## src/rtl/echo_pkg.sv

```systemverilog
// -----------------------------------------------------------------------------
// echo_pkg
//   Widths and types shared by the random signal generator, the sample capture
//   block and the echo canceller. Keeping them here means all three blocks
//   agree on sample and counter widths.
//   Contents:
//     SAMPLE_W  - test-signal sample width
//     CNT_W     - width of the shared sampling_cycle_counter
//     sample_t  - one signal sample
//     cnt_t     - sampling-cycle counter value
//     sat_inc16 - 16-bit increment that sticks at 16'hFFFF
// -----------------------------------------------------------------------------
package echo_pkg;

  localparam int SAMPLE_W = 16;
  localparam int CNT_W    = 13;

  typedef logic [SAMPLE_W-1:0] sample_t;
  typedef logic [CNT_W-1:0]    cnt_t;

  function automatic logic [15:0] sat_inc16(input logic [15:0] value);
    return (value == 16'hFFFF) ? value : value + 16'd1;
  endfunction

endpackage : echo_pkg

```

## src/rtl/signal_sample_capture_if.sv

```systemverilog
// -----------------------------------------------------------------------------
// signal_sample_capture_if
//   Valid/ready drain interface of the sample capture FIFO.
//   Signals:
//     out_valid  - head sample available (FIFO not empty)
//     out_ready  - consumer accepts the head sample this clock
//     out_sample - head sample, meaningful only while out_valid=1
//   Modports:
//     master - the capture block (drives valid and sample)
//     slave  - the consumer (drives ready)
// -----------------------------------------------------------------------------
interface signal_sample_capture_if #(
  parameter int SAMPLE_W = echo_pkg::SAMPLE_W
);

  logic                out_valid;
  logic                out_ready;
  logic [SAMPLE_W-1:0] out_sample;

  modport master (
    output out_valid,
    output out_sample,
    input  out_ready
  );

  modport slave (
    input  out_valid,
    input  out_sample,
    output out_ready
  );

endinterface : signal_sample_capture_if

```

## src/rtl/signal_sample_capture_fifo.sv

```systemverilog
// -----------------------------------------------------------------------------
// sync_fifo
//   Single-clock FIFO used as the capture buffer. The caller guarantees that
//   push is never asserted while full without a simultaneous pop, and that pop
//   is never asserted while empty; occupancy is tracked as a level count, not
//   by comparing pointers.
//   Parameters:
//     WIDTH - data width
//     DEPTH - number of entries, power of 2, >= 2
//   Ports:
//     clk_operation - clock, all logic on the rising edge
//     rst           - synchronous reset, active-high; clears pointers and level
//     push          - write din at the tail
//     pop           - remove the head entry
//     din           - write data
//     dout          - head entry (mem[rd_ptr])
//     level         - number of stored entries, 0..DEPTH
// -----------------------------------------------------------------------------
module sync_fifo #(
  parameter int WIDTH = 16,
  parameter int DEPTH = 16
) (
  input  logic                     clk_operation,
  input  logic                     rst,
  input  logic                     push,
  input  logic                     pop,
  input  logic [WIDTH-1:0]         din,
  output logic [WIDTH-1:0]         dout,
  output logic [$clog2(DEPTH):0]   level
);

  localparam int PTR_W = $clog2(DEPTH);
  localparam int LVL_W = PTR_W + 1;

  logic [WIDTH-1:0] mem_q [DEPTH];
  logic [PTR_W-1:0] wr_ptr_q, wr_ptr_d;
  logic [PTR_W-1:0] rd_ptr_q, rd_ptr_d;
  logic [LVL_W-1:0] level_q,  level_d;

  // Pointers are exactly PTR_W bits, so they wrap modulo DEPTH by themselves.
  always_comb begin
    // NOTE: every always_comb output gets a default first so no path leaves it unassigned (no latch).
    wr_ptr_d = wr_ptr_q;
    rd_ptr_d = rd_ptr_q;
    level_d  = level_q;
    if (push) wr_ptr_d = wr_ptr_q + PTR_W'(1);
    if (pop)  rd_ptr_d = rd_ptr_q + PTR_W'(1);
    level_d = level_q + LVL_W'(push) - LVL_W'(pop);
  end

  always_ff @(posedge clk_operation) begin
    // NOTE: sequential state uses non-blocking assignments so every register samples pre-edge values.
    if (rst) begin
      wr_ptr_q <= '0;
      rd_ptr_q <= '0;
      level_q  <= '0;
    end else begin
      wr_ptr_q <= wr_ptr_d;
      rd_ptr_q <= rd_ptr_d;
      level_q  <= level_d;
    end
  end

  // NOTE: storage has no reset; stale entries are unreachable once pointers and level are cleared.
  always_ff @(posedge clk_operation) begin
    if (!rst && push) mem_q[wr_ptr_q] <= din;
  end

  assign dout  = mem_q[rd_ptr_q];
  assign level = level_q;

endmodule : sync_fifo

```

## src/rtl/signal_sample_capture.sv

```systemverilog
// -----------------------------------------------------------------------------
// signal_sample_capture
//   Receive side of the random signal generator. Captures the test signal on
//   every clock where the shared sampling-cycle counter equals CAPTURE_PHASE,
//   buffers the samples in a FIFO and drains them over a valid/ready handshake.
//   Captures that find the FIFO full (and no pop in the same clock) are
//   dropped, flagged by a sticky overflow bit and counted in a saturating
//   16-bit drop counter.
//   Parameters:
//     SAMPLE_W      - sample width
//     CNT_W         - sampling-cycle counter width
//     CAPTURE_PHASE - counter value that triggers a capture; nonzero because the
//                     generator changes signal on the counter==0 edge
//     DEPTH         - FIFO depth, power of 2, >= 2
//   Ports:
//     clk_operation          - operation clock
//     rst                    - synchronous reset, active-high
//     sampling_cycle_counter - shared sampling-cycle counter
//     signal                 - generator output, held for one sampling cycle
//     out_if                 - valid/ready drain (master side)
//     fill_level             - samples currently stored, 0..DEPTH
//     overflow               - sticky, a capture was dropped since reset
//     drop_count             - dropped captures, saturating at 16'hFFFF
// -----------------------------------------------------------------------------
module signal_sample_capture #(
  parameter int SAMPLE_W      = echo_pkg::SAMPLE_W,
  parameter int CNT_W         = echo_pkg::CNT_W,
  parameter int CAPTURE_PHASE = 1,
  parameter int DEPTH         = 16
) (
  input  logic                        clk_operation,
  input  logic                        rst,
  input  logic [CNT_W-1:0]            sampling_cycle_counter,
  input  logic [SAMPLE_W-1:0]         signal,
  signal_sample_capture_if.master     out_if,
  output logic [$clog2(DEPTH):0]      fill_level,
  output logic                        overflow,
  output logic [15:0]                 drop_count
);

  localparam int LVL_W = $clog2(DEPTH) + 1;

  logic [LVL_W-1:0] level;
  logic             cap;
  logic             full;
  logic             empty;
  logic             pop;
  logic             push;
  logic             drop;

  logic             overflow_q,   overflow_d;
  logic [15:0]      drop_count_q, drop_count_d;

  // A counter lingering at CAPTURE_PHASE captures once per clock it lingers.
  assign cap   = (sampling_cycle_counter == CNT_W'(CAPTURE_PHASE));
  assign full  = (level == LVL_W'(DEPTH));
  assign empty = (level == '0);

  assign pop  = !empty && out_if.out_ready;
  // A pop in the same clock frees the slot a full FIFO needs for the capture.
  assign push = cap && (!full || pop);
  assign drop = cap && full && !pop;

  sync_fifo #(
    .WIDTH (SAMPLE_W),
    .DEPTH (DEPTH)
  ) u_fifo (
    .clk_operation (clk_operation),
    .rst           (rst),
    .push          (push),
    .pop           (pop),
    .din           (signal),
    .dout          (out_if.out_sample),
    .level         (level)
  );

  always_comb begin
    overflow_d   = overflow_q || drop;
    drop_count_d = drop ? echo_pkg::sat_inc16(drop_count_q) : drop_count_q;
  end

  always_ff @(posedge clk_operation) begin
    if (rst) begin
      overflow_q   <= 1'b0;
      drop_count_q <= '0;
    end else begin
      overflow_q   <= overflow_d;
      drop_count_q <= drop_count_d;
    end
  end

  assign out_if.out_valid = !empty;
  assign fill_level       = level;
  assign overflow         = overflow_q;
  assign drop_count       = drop_count_q;

endmodule : signal_sample_capture
```

## src/flat_wrapper.sv

```systemverilog
// flat-port wrapper written by rule: the top's interface ports become plain ports
module signal_sample_capture_flat 
#(
  parameter int SAMPLE_W      = echo_pkg::SAMPLE_W,
  parameter int CNT_W         = echo_pkg::CNT_W,
  parameter int CAPTURE_PHASE = 1,
  parameter int DEPTH         = 16
)
  (clk_operation, rst, sampling_cycle_counter, signal, fill_level, overflow, drop_count, out_if_out_valid, out_if_out_sample, out_if_out_ready);
  signal_sample_capture_if #(.SAMPLE_W(SAMPLE_W)) out_if_i ();
  input  logic clk_operation;
  input  logic rst;
  input  logic [CNT_W-1:0] sampling_cycle_counter;
  input  logic [SAMPLE_W-1:0] signal;
  output logic [$clog2(DEPTH):0] fill_level;
  output logic overflow;
  output logic [15:0] drop_count;
  output wire logic [$bits(out_if_i.out_valid)-1:0] out_if_out_valid;
  output wire logic [$bits(out_if_i.out_sample)-1:0] out_if_out_sample;
  input wire logic [$bits(out_if_i.out_ready)-1:0] out_if_out_ready;
  assign out_if_out_valid = out_if_i.out_valid;
  assign out_if_out_sample = out_if_i.out_sample;
  assign out_if_i.out_ready = out_if_out_ready;
  signal_sample_capture #(.SAMPLE_W(SAMPLE_W), .CNT_W(CNT_W), .CAPTURE_PHASE(CAPTURE_PHASE), .DEPTH(DEPTH)) u_core (.clk_operation(clk_operation), .rst(rst), .sampling_cycle_counter(sampling_cycle_counter), .signal(signal), .out_if(out_if_i), .fill_level(fill_level), .overflow(overflow), .drop_count(drop_count));
endmodule
```

## config.mk

```make
export PLATFORM = ihp-sg13g2
export DESIGN_NAME = signal_sample_capture_flat
export DESIGN_NICKNAME = d
export VERILOG_FILES = /design/src/rtl/echo_pkg.sv /design/src/rtl/signal_sample_capture_if.sv /design/src/rtl/signal_sample_capture_fifo.sv /design/src/rtl/signal_sample_capture.sv /design/src/flat_wrapper.sv
export SDC_FILE = /design/constraint.sdc
export NUM_CORES = 1
export LEC_CHECK = 0
export BUFFER_PORTS_ARGS = -buffer_cell sg13g2_buf_2
export CAP_MARGIN = 20
export CORE_MARGIN = 22
export CORE_UTILIZATION = 55
export DETAILED_ROUTE_END_ITERATION = 6
export PLACE_DENSITY = 0.8
export SYNTH_ARGS = -nofsm -noshare
export SYNTH_HDL_FRONTEND = slang
export SYNTH_SLANG_ARGS = --single-unit
export TNS_END_PERCENT = 10
```

## constraint.sdc

```tcl
create_clock -name clk_operation -period 2.5 [get_ports clk_operation]
set_input_delay 0.125 -clock clk_operation [delete_from_list [all_inputs] [get_ports clk_operation]]
set_output_delay 0.125 -clock clk_operation [all_outputs]
set_load 0.005 [all_outputs]
```

==> flow_summary.yaml, run 1 <==
outcome:
  status: "finished clean"
synthesis:
  synth_seq_area_share_pct: 57.4
  synth_cell_types: 31
  syn-instance-count: 913
  synth-main-ff-cell: "dfrbpq_1"
  yosys_warnings: 1
  syn_area_um2: 24700
  synth_top_area_share_pct: 57.4
  synth_top_area_cell: "dfrbpq_1"
  syn_area_per_cell_um2: 27.1
  ys_seq_elements: 290
  synth_area_leaders: "dfrbpq_1, mux2_1, mux4_1"
route:
  routed-wl-metal3_um: 18700
  antenna_left: 0
  routed_via_density: 5.98
  dr_total_vias: 8014
  wl_per_cell_um: 31.1
  drt_first_pass_iters: 5
  routed_wl_um: 41700
  wl_metal2_um: 22300
  initialDrtViolationCount: 347
  metal4_length_um: 734
  drc: 0
clock_tree:
  htree_num_levels: 3
  clk_latency_ns: 0.30
  cts_buffers: 46
  clock-root-buffer: "buf_8"
  tritoncts: "done"
  cts_buffer_depth: 3
  cts_resized: 0
  clkSinkCount: 290
  clkTransAtPathRegs_ns: 0.03
final_layout:
  synthToLayoutAreaGrowth_pct: 19.3
  final_cell_mix: "dfrbpq_1, tiehi, mux2_1"
  fillers: 1859
  layout.nets: 1370
  fin_area_um2: 29500
  antennaDiodeCount: 0
  drive_above_1_share_pct: 10.1
timing:
  slew_headroom_pct: 81.0
  max_freq_mhz: 503
  drv_slew: 0
  drv_fanout: 0
  setup_viol: 0
  period_share_pct: 79.5
  finalCriticalPeriod_ns: 1.99
  worst_slew_pin_slew_ns: 0.478
  hold_viol_final: 0
  rsz0062_at_grt: "no"
  fin_ws_ns: 0.513
  skew_ns: 0.00420
  holdWs_ns: 0.0424
  fin_tns_setup_ns: 0
worst_hold_path:
  hold_class: "input pin to flop"
placement:
  dpl_cell_area_um2: 27400
  place_ws_ns: 0.441
  dpl.hpwl_um: 30400
  numPortBuffers: 70
  place_congestion: 0.524
grt:
  grt_start_max_net_pins: 9
  grt_overflow: 0
  grt_usage_pct: 8.47
  grt_util_metal2_pct: 20.9
  busiest_layer: "Metal2"
  metal4_usage_pct: 0.0399
  metal3_usage_pct: 13.7
  antenna_found_initial: 0
  grt_pass1_wl_um: 64100
  grt_pass1_vias: 8831
pwr:
  combinationalPowerShare_pct: 8.4
  pwr-share-seq_pct: 56.6
  p_clk_share_pct: 35.0
  swShare_pct: 15.9
  leakage_uw: 1.12
  power_uw: 11400
  p_sw_uw: 1810
  power_density_nw_per_um2: 385
  p_int_uw: 9560
  peakVddDrop_mv: 8.34
floorplanning:
  ioPinCount: 71
  fp.dieH_um: 256
  start_util_pct: 56.2
  rows: 55
  core_um2: 44000
  tap_cells: 0
  die_area_um2: 65600
  fp.dieW_um: 256
setup_path:
  critical_path_class: "flop to flop"
  endpoint_kind: "flop"
  required_ns: 2.68
  critPathArrivalTime_ns: 2.17
  path_max_fanout: 7
  cp-start-kind: "flop"
flow_run:
  timing.max_cap.violations: 0
registers in the layout, indices dropped and copies added (netlist names), named ones only:
signal                  cells
u_core.drop_count          16
u_core.u_fifo.level         5
u_core.u_fifo.rd_ptr_q      4
u_core.u_fifo.wr_ptr_q      4
u_core.u_fifo.mem_q       256
u_core.overflow             1
area by class of cell:
type | count | area, um2 | share of cell area, %
sequential | 290 | 14200 | 48.1
multi-input combinational | 509 | 9490 | 32.1
tie | 290 | 2100 | 7.13
clock buffer | 50 | 2070 | 7.02
timing repair buffer | 191 | 1590 | 5.39
inverter | 10 | 54.4 | 0.184
worst max-delay path: stages, from the launching register on:
cell and delay [ns]:
dfrbpq_1 0.19, buf_1 0.15, nor4_2 0.11, nand3_1 0.13, nand4_1 0.27, nor4_1 0.46, buf_1 0.32, mux2_1 0.23
worst paths after layout:
kind / startpoint / end / slack [ns] / cells after the start
setup reg to reg: u_core.u_fifo.level[0]$_SDFF_PP0_ / u_core.u_fifo.mem_q[4][2]$_DFFE_PP_ / 0.51 / 7
hold reg to reg: u_core.overflow$_SDFF_PP0_ / u_core.overflow$_SDFF_PP0_ / 0.29 / 2
hold / removal: signal[13] / u_core.u_fifo.mem_q[15][13]$_DFFE_PP_ / 0.04 / 2
setup / recovery: u_core.u_fifo.level[0]$_SDFF_PP0_ / u_core.u_fifo.mem_q[4][2]$_DFFE_PP_ / 0.51 / 7
synthesized netlist by cell type, types with 4 or more instances:
master    number
buf_1         64
xor2_1         4
buf_8          5
a21oi_1       17
inv_1         10
nor3_1         5
buf_2         17
nor4_1        10
o21ai_1       11
and2_1         6
nand3_1       15
and4_1         6
xnor2_1        4
nand2_1       16
or3_1          6
nand4_1       11
buf_4         17
nor4_2         4
mux4_1        80
mux2_1       263
dfrbpq_1     290
nor2_1        26
nor2b_1       11
per-stage QoR:
step	utilization (%)	instances
after global placement	62.2	1285
after CTS	66.9	1336
after global routing	67.1	1340
after detailed placement	62.2	1285
final	67.1	1340
after floorplan	-	1202
power by group through the flow:
stage	logic, uW	clock network (uW)	registers (uW)
2_1_floorplan	791	0	6440
4_1_cts	948	4010	6440
3_5_place_dp	947	0	6490
5_1_grt	1020	4180	6440
6_report	960	3970	6440
3_3_place_gp	936	0	6490
kinds of logic after synthesis:
kind of cell	after synthesis	synth area share (%)
other	1	0.0293
XOR/XNOR	8	0.469
flip-flops	290	57.4
AND/OR/NAND/NOR	125	4.99
AO/OA/AOI/OAI	33	1.28
buffers and inverters	113	4.20
multiplexers	343	31.6
layer usage:
layer   share of wire [%]  vias up
Metal3                 45       94
Metal1                  -     4245
Metal5                  0        -
Metal2                 53     3675
Metal4                1.8        0
timing repair:
item                      in CTS  in global routing
hold buffers                   1                  4
setup buffers                  0                  0
hold endpoints to repair       2                  4
Power figures use the tool's default switching activity.
==> run 2: changes to the inputs <==
- ABC_AREA: default -> 1
- PLACE_DENSITY: 0.8 -> 0.83
- clock period: 2.5 -> 1.6 ns (I/O delays scaled with it)
==> flow_summary.yaml, run 2 <==
setup_path:
  required_ns: 1.79
  cp.depth: 12
  path_max_fanout: 5
  critPathArrivalTime_ns: 1.82
  cp-start-kind: "flop"
  r2r-start: "u_core.drop_count[0]$_SDFFE_PP0P_"
  crit_buf_inv: 1
  r2r_setup_slack_ns: -0.03
  slowest_stage: "nand4_1"
  cpLargestDelayFamily: "simple AND/OR/NAND/NOR gates"
  crit_chain: "nand2_2 -> nor3_2 -> nand4_1 -> nor3_2 -> nand4_1 -> nor3_2 -> nand2_2 -> nand2_2 -> nand2_2 -> buf_1 -> nand2_1 -> nor2b_2"
  reg2reg_depth: 12
  cp_common_cell: "nand2_2"
  critical_path_class: "flop to flop"
  rr_endpoint: "u_core.drop_count[2]$_SDFFE_PP0P_"
  cp_slowest_stage_delay_ns: 0.20
  endpoint_kind: "flop"
pwr:
  combinationalPowerShare_pct: 8.3
  power_density_nw_per_um2: 551
  power_uw: 17700
  p_sw_uw: 3110
  swShare_pct: 17.5
  pwr-share-seq_pct: 56.4
  leakage_uw: 1.06
  p_int_uw: 14600
  p_clk_share_pct: 35.3
  peakVddDrop_mv: 13.2
timing:
  skew_ns: 0.00464
  fin_tns_setup_ns: -0.0749
  slew_headroom_pct: 88.3
  period_share_pct: 102
  finalCriticalPeriod_ns: 1.63
  max_freq_mhz: 612
  fin_ws_ns: -0.0339
  drv_slew: 0
  setup_viol: 3
  drv_fanout: 0
  rsz0062_at_grt: "yes"
  hold_viol_final: 0
  worst_slew_pin_slew_ns: 0.293
final_layout:
  final_common_cell: "nand2_1"
  fin_util_pct: 70.6
  layout.nets: 2216
  synthToLayoutAreaGrowth_pct: 25.8
  drive_above_1_share_pct: 13.9
  final_cell_mix: "nand2_1, o21ai_1, tiehi"
  final_cells: 2186
  antennaDiodeCount: 0
  largest_register_ffs: 256
  regMostFlops: "u_core.u_fifo.mem_q"
floorplanning:
  fp.dieW_um: 259
  fp.dieH_um: 259
  ioPinCount: 71
  die_area_um2: 67300
  start_util_pct: 56.1
  tap_cells: 0
  core_um2: 45500
  rows: 56
grt:
  grt_pass1_wl_um: 84000
  grt_usage_pct: 10.4
  grt_overflow: 0
  grt_pass1_vias: 12538
  grt_start_max_net_pins: 9
  antenna_found_initial: 0
synthesis:
  synth_xor_area_share_pct: 0.739
  ys_seq_elements: 290
  synth_area_leaders: "dfrbpq_1, o21ai_1, nand2_1"
  synth_comb_area_leader: "simple AND/OR/NAND/NOR gates"
  syn-instance-count: 1667
  synth_cell_types: 30
  synth_most_common_cell: "nand2_1"
  synth_seq_area_share_pct: 55.6
  synth_top_area_share_pct: 55.6
  yosys_warnings: 1
  synth_top_area_cell: "dfrbpq_1"
  synth-main-ff-cell: "dfrbpq_1"
  syn_area_per_cell_um2: 15.3
  ys_top_cells_by_count: "nand2_1, o21ai_1, dfrbpq_1, nand3_1, inv_1"
  muxShareOfSynthArea_pct: 0
  synth-compound-area-share_pct: 16.9
  synth-simple-area-share_pct: 19.6
  syn_area_um2: 25500
route:
  dr_total_vias: 12933
  wl_per_cell_um: 25.4
  drc: 0
  initialDrtViolationCount: 1041
  routed_via_density: 5.92
  routed_wl_um: 55600
  antenna_left: 0
  drt_first_pass_iters: 5
clock_tree:
  clkSinkCount: 290
  clock-root-buffer: "buf_8"
  htree_num_levels: 3
  clkTransAtPathRegs_ns: 0.03
  tritoncts: "done"
  cts_buffers: 46
  clk_latency_ns: 0.31
  cts_buffer_depth: 3
worst_hold_path:
  hold_depth: 3
  hold_end: "u_core.u_fifo.mem_q[12][15]$_DFFE_PP_"
  worstHoldStart: "signal[15]"
  hold_class: "input pin to flop"
flow_run:
  timing.max_cap.violations: 0
placement:
  post-place-cells: 2116
  place_congestion: 0.546
  dpl.hpwl_um: 39700
  numPortBuffers: 70
  place_ws_ns: -0.0549
outcome:
  status: "finished, violations left"
  violations: "negative setup slack"
## run 2: cells by family (layout without fill, tap and decap cells)
| group | after synthesis | in the layout |
|---|---|---|
| and+or+nand+nor | 625 | 625 |
| AOI/OAI and AO/OA | 471 | 471 |
| DFF | 290 | 290 |
| buffers and inverters | 267 | 497 |
| xor gates and xnor gates | 13 | 13 |
| other | 1 | 290 |
## run 2: worst max path at each step
stage                                            from                                   to
CTS                                              flop                out_if_out_sample[11]
detailed placement          sampling_cycle_counter[3]  u_core.u_fifo.mem_q[9][1]$_DFFE_PP_
global placement            sampling_cycle_counter[3]  u_core.u_fifo.mem_q[1][4]$_DFFE_PP_
floorplan           u_core.drop_count[0]$_SDFFE_PP0P_   u_core.drop_count[11]$_SDFFE_PP0P_
finish              u_core.drop_count[0]$_SDFFE_PP0P_    u_core.drop_count[2]$_SDFFE_PP0P_
global route        u_core.drop_count[1]$_SDFFE_PP0P_    u_core.drop_count[2]$_SDFFE_PP0P_
## run 2: power groups by stage
stage / combinational (uW) / clock [uW] / sequential (uW)
after floorplan: 838 / 0 / 10000
after global placement: 1280 / 0 / 10100
after detailed placement: 1320 / 0 / 10100
after CTS: 1370 / 6280 / 9980
after global routing: 1610 / 6530 / 9990
final: 1460 / 6260 / 9990
## run 2: repair_timing
item,CTS,global route
gates resized for setup,49,98
hold endpoints to repair,1,0
setup buffers,0,20
endpoints found under the setup margin,46,245
hold buffers,1,0
pin swaps,6,26
## run 2: final cells by class
type,instances,area [um2]
inverter,124,691
fill,1990,13400
multi-input combinational,1109,9580
sequential,290,14200
timing repair buffer,323,3450
clock buffer,50,2070
tie,290,2100
## run 2: routing by layer
metal   vias up  wire length (um)  global-route usage [%]
Metal5        -                16                       0
Metal1     6476                 -                       -
Metal2     5874             28000                    26.0
Metal4        8              3770                   0.863
Metal3      575             23800                    15.8
## run 2: per-stage QoR
stage / instance area (um2) / hold slack (ns)
3_5_place_dp: 29200 / 0.262
6_report: 32100 / 0.0268
2_1_floorplan: 27600 / 0.241
4_1_cts: 31400 / 0.0126
5_1_grt: 32100 / 0.0145
3_3_place_gp: 29200 / 0.261
## run 2: tightest hold or removal path, cell delays in order
cell	delay, ns
buf_2	0.06
inv_1	0.07
o21ai_1	0.08
==> run 3: changes to the inputs <==
==> constraint.sdc (replaced) <==
create_clock -name clk_operation -period 1.6 [get_ports clk_operation]
set_input_delay 0.24 -clock clk_operation [delete_from_list [all_inputs] [get_ports clk_operation]]
set_output_delay 0.24 -clock clk_operation [all_outputs]
set_load 0.005 [all_outputs]
==> flow_summary.yaml, run 3 (same netlist as run 2, synthesis figures left out) <==
final_layout:
  largest_register_ffs: 256
  layout.nets: 2231
  drive_above_1_share_pct: 14.8
  synthToLayoutAreaGrowth_pct: 27.8
  fillers: 1967
  final_cell_mix: "nand2_1, o21ai_1, tiehi"
  antennaDiodeCount: 0
  final_common_cell: "nand2_1"
  regMostFlops: "u_core.u_fifo.mem_q"
  fin_area_um2: 32600
route:
  metal4_length_um: 3530
  routed-wl-metal3_um: 23800
  antenna_left: 0
  drt_first_pass_iters: 5
  dr_total_vias: 13083
  drc: 0
  routed_wl_um: 56000
  initialDrtViolationCount: 873
  wl_metal2_um: 28600
  wl_per_cell_um: 25.4
  routed_via_density: 5.94
worst_hold_path:
  hold_class: "input pin to flop"
pwr:
  p_sw_uw: 3150
  p_int_uw: 14700
  combinationalPowerShare_pct: 8.6
  pwr-share-seq_pct: 56.1
  swShare_pct: 17.7
  leakage_uw: 1.04
  p_clk_share_pct: 35.3
  peakVddDrop_mv: 14.6
  power_uw: 17800
  power_density_nw_per_um2: 546
clock_tree:
  clk_latency_ns: 0.31
  cts_buffer_depth: 3
  clkTransAtPathRegs_ns: 0.03
  tritoncts: "done"
  htree_num_levels: 3
  cts_buffers: 46
  clkSinkCount: 290
  cts-hold-fix-buffers: 0
  clock-root-buffer: "buf_8"
floorplanning:
  tap_cells: 0
  rows: 56
  core_um2: 45500
  die_area_um2: 67300
  fp.dieW_um: 259
  start_util_pct: 56.1
  fp.dieH_um: 259
  ioPinCount: 71
setup_path:
  endpoint_kind: "output pin"
  crit_buf_inv: 5
  critPathArrivalTime_ns: 1.43
  reg2reg_depth: 13
  rr_endpoint: "u_core.drop_count[1]$_SDFFE_PP0P_"
  path_max_fanout: 6
  cpLargestDelayFamily: "buffers and inverters"
  cp-start-kind: "flop"
  r2r-start: "u_core.drop_count[1]$_SDFFE_PP0P_"
  crit_chain: "buf_8 -> buf_16 -> buf_2 -> buf_8 -> o21ai_1 -> nand3_1 -> and2_1 -> a22oi_1 -> buf_2"
  crit_end: "out_if_out_sample[2]"
  r2r_setup_slack_ns: -0.04
  cp_slowest_stage_delay_ns: 0.23
  critical_path_class: "flop to output pin"
  required_ns: 1.36
  cp.depth: 9
  slowest_stage: "dfrbpq_2"
grt:
  grt_usage_pct: 10.7
  grt_pass1_wl_um: 87200
  antenna_found_initial: 0
  grt_pass1_vias: 12850
  grt_overflow: 0
  grt_start_max_net_pins: 9
flow_run:
  timing.max_cap.violations: 0
outcome:
  status: "finished, violations left"
  violations: "negative setup slack"
placement:
  dpl_cell_area_um2: 29900
  numPortBuffers: 70
  dpl.hpwl_um: 40600
  place_congestion: 0.541
timing:
  drv_slew: 0
  slew_headroom_pct: 90.4
  skew_ns: 0.00597
  setup_viol: 29
  hold_viol_final: 0
  max_freq_mhz: 599
  period_share_pct: 104
  fin_ws_ns: -0.0698
  finalCriticalPeriod_ns: 1.67
  worst_slew_pin_slew_ns: 0.242
  rsz0062_at_grt: "yes"
  drv_fanout: 0
run 3: cell count changes in the layout (fill, tap and decap cells not counted), moves of 2 or more:
cell	delta
nand2_2	+7
dfrbpq_2	-2
buf_8	+18
buf_2	-19
buf_4	+19
nand2_1	-7
buf_1	-2
dfrbpq_1	+2
run 3: worst min path at each step:
| stage | to | slack, ns | startpoint | cells past startpoint |
|---|---|---|---|---|
| after floorplan | flop | 0.26 | u_core.u_fifo.rd_ptr_q[3]$_SDFFE_PP0P_ | 1 |
| after global placement | u_core.u_fifo.mem_q[6][8]$_DFFE_PP_ | 0.28 | u_core.u_fifo.mem_q[6][8]$_DFFE_PP_ | 2 |
| after detailed placement | u_core.u_fifo.rd_ptr_q[3]$_SDFFE_PP0P_ | 0.28 | u_core.u_fifo.rd_ptr_q[3]$_SDFFE_PP0P_ | 1 |
| after CTS | u_core.u_fifo.level[3]$_SDFF_PP0_ | 0.09 | rst | 2 |
| after global routing | u_core.u_fifo.level[3]$_SDFF_PP0_ | 0.08 | rst | 2 |
| final | u_core.u_fifo.level[3]$_SDFF_PP0_ | 0.12 | rst | 2 |
run 3: worst reg2reg max path, delay by kind of cell (launching register included):
kind                   cells  stage delay (ns)
and+or+nand+nor           11             1.09
buffers and inverters      2             0.24
DFF                        1             0.19
run 3: area by class of cell:
type	instances	area (um2)	area share, %
Sequential cell	290	14200	43.6
Multi-Input combinational cell	1109	9590	29.4
Timing Repair Buffer	338	3950	12.1
Tie cell	290	2100	6.45
Clock buffer	50	2070	6.35
Inverter	124	693	2.12
run 3: power by group through the flow:
| stage | combinational, uW | clock [uW] | sequential [uW] |
|---|---|---|---|
| floorplan | 838 | 0 | 10000 |
| global placement | 1320 | 0 | 10100 |
| detailed placement | 1360 | 0 | 10100 |
| CTS | 1450 | 6280 | 9990 |
| global route | 1680 | 6560 | 9990 |
| finish | 1530 | 6290 | 9990 |
run 3: what timing repair did:
item,CTS,global route
resized for setup,72,42
setup endpoints to repair,37,260
pin swaps,17,29
setup buffers,3,14
run 3: per-layer routing:
| metal | GRT usage [%] | share of wire (%) | vias to the layer above |
|---|---|---|---|
| Metal1 | - | - | 6511 |
| Metal2 | 27.0 | 51 | 6008 |
| Metal3 | 16.5 | 42 | 554 |
| Metal4 | 0.601 | 6.3 | 10 |
| Metal5 | 0 | 0.13 | - |
run 3: through the flow:
stage	setup TNS (ns)	utilization, %	setup WS, ns	instances	hold WS [ns]
2_1_floorplan	0	-	0.0106	1956	0.257
3_3_place_gp	-6.16	65.6	-0.101	2135	0.276
3_5_place_dp	-11.24	65.6	-0.141	2135	0.279
4_1_cts	-1.32	71.0	-0.0978	2187	0.0904
5_1_grt	-4.74	71.7	-0.186	2201	0.0820
6_report	-1.19	71.7	-0.0698	2201	0.116
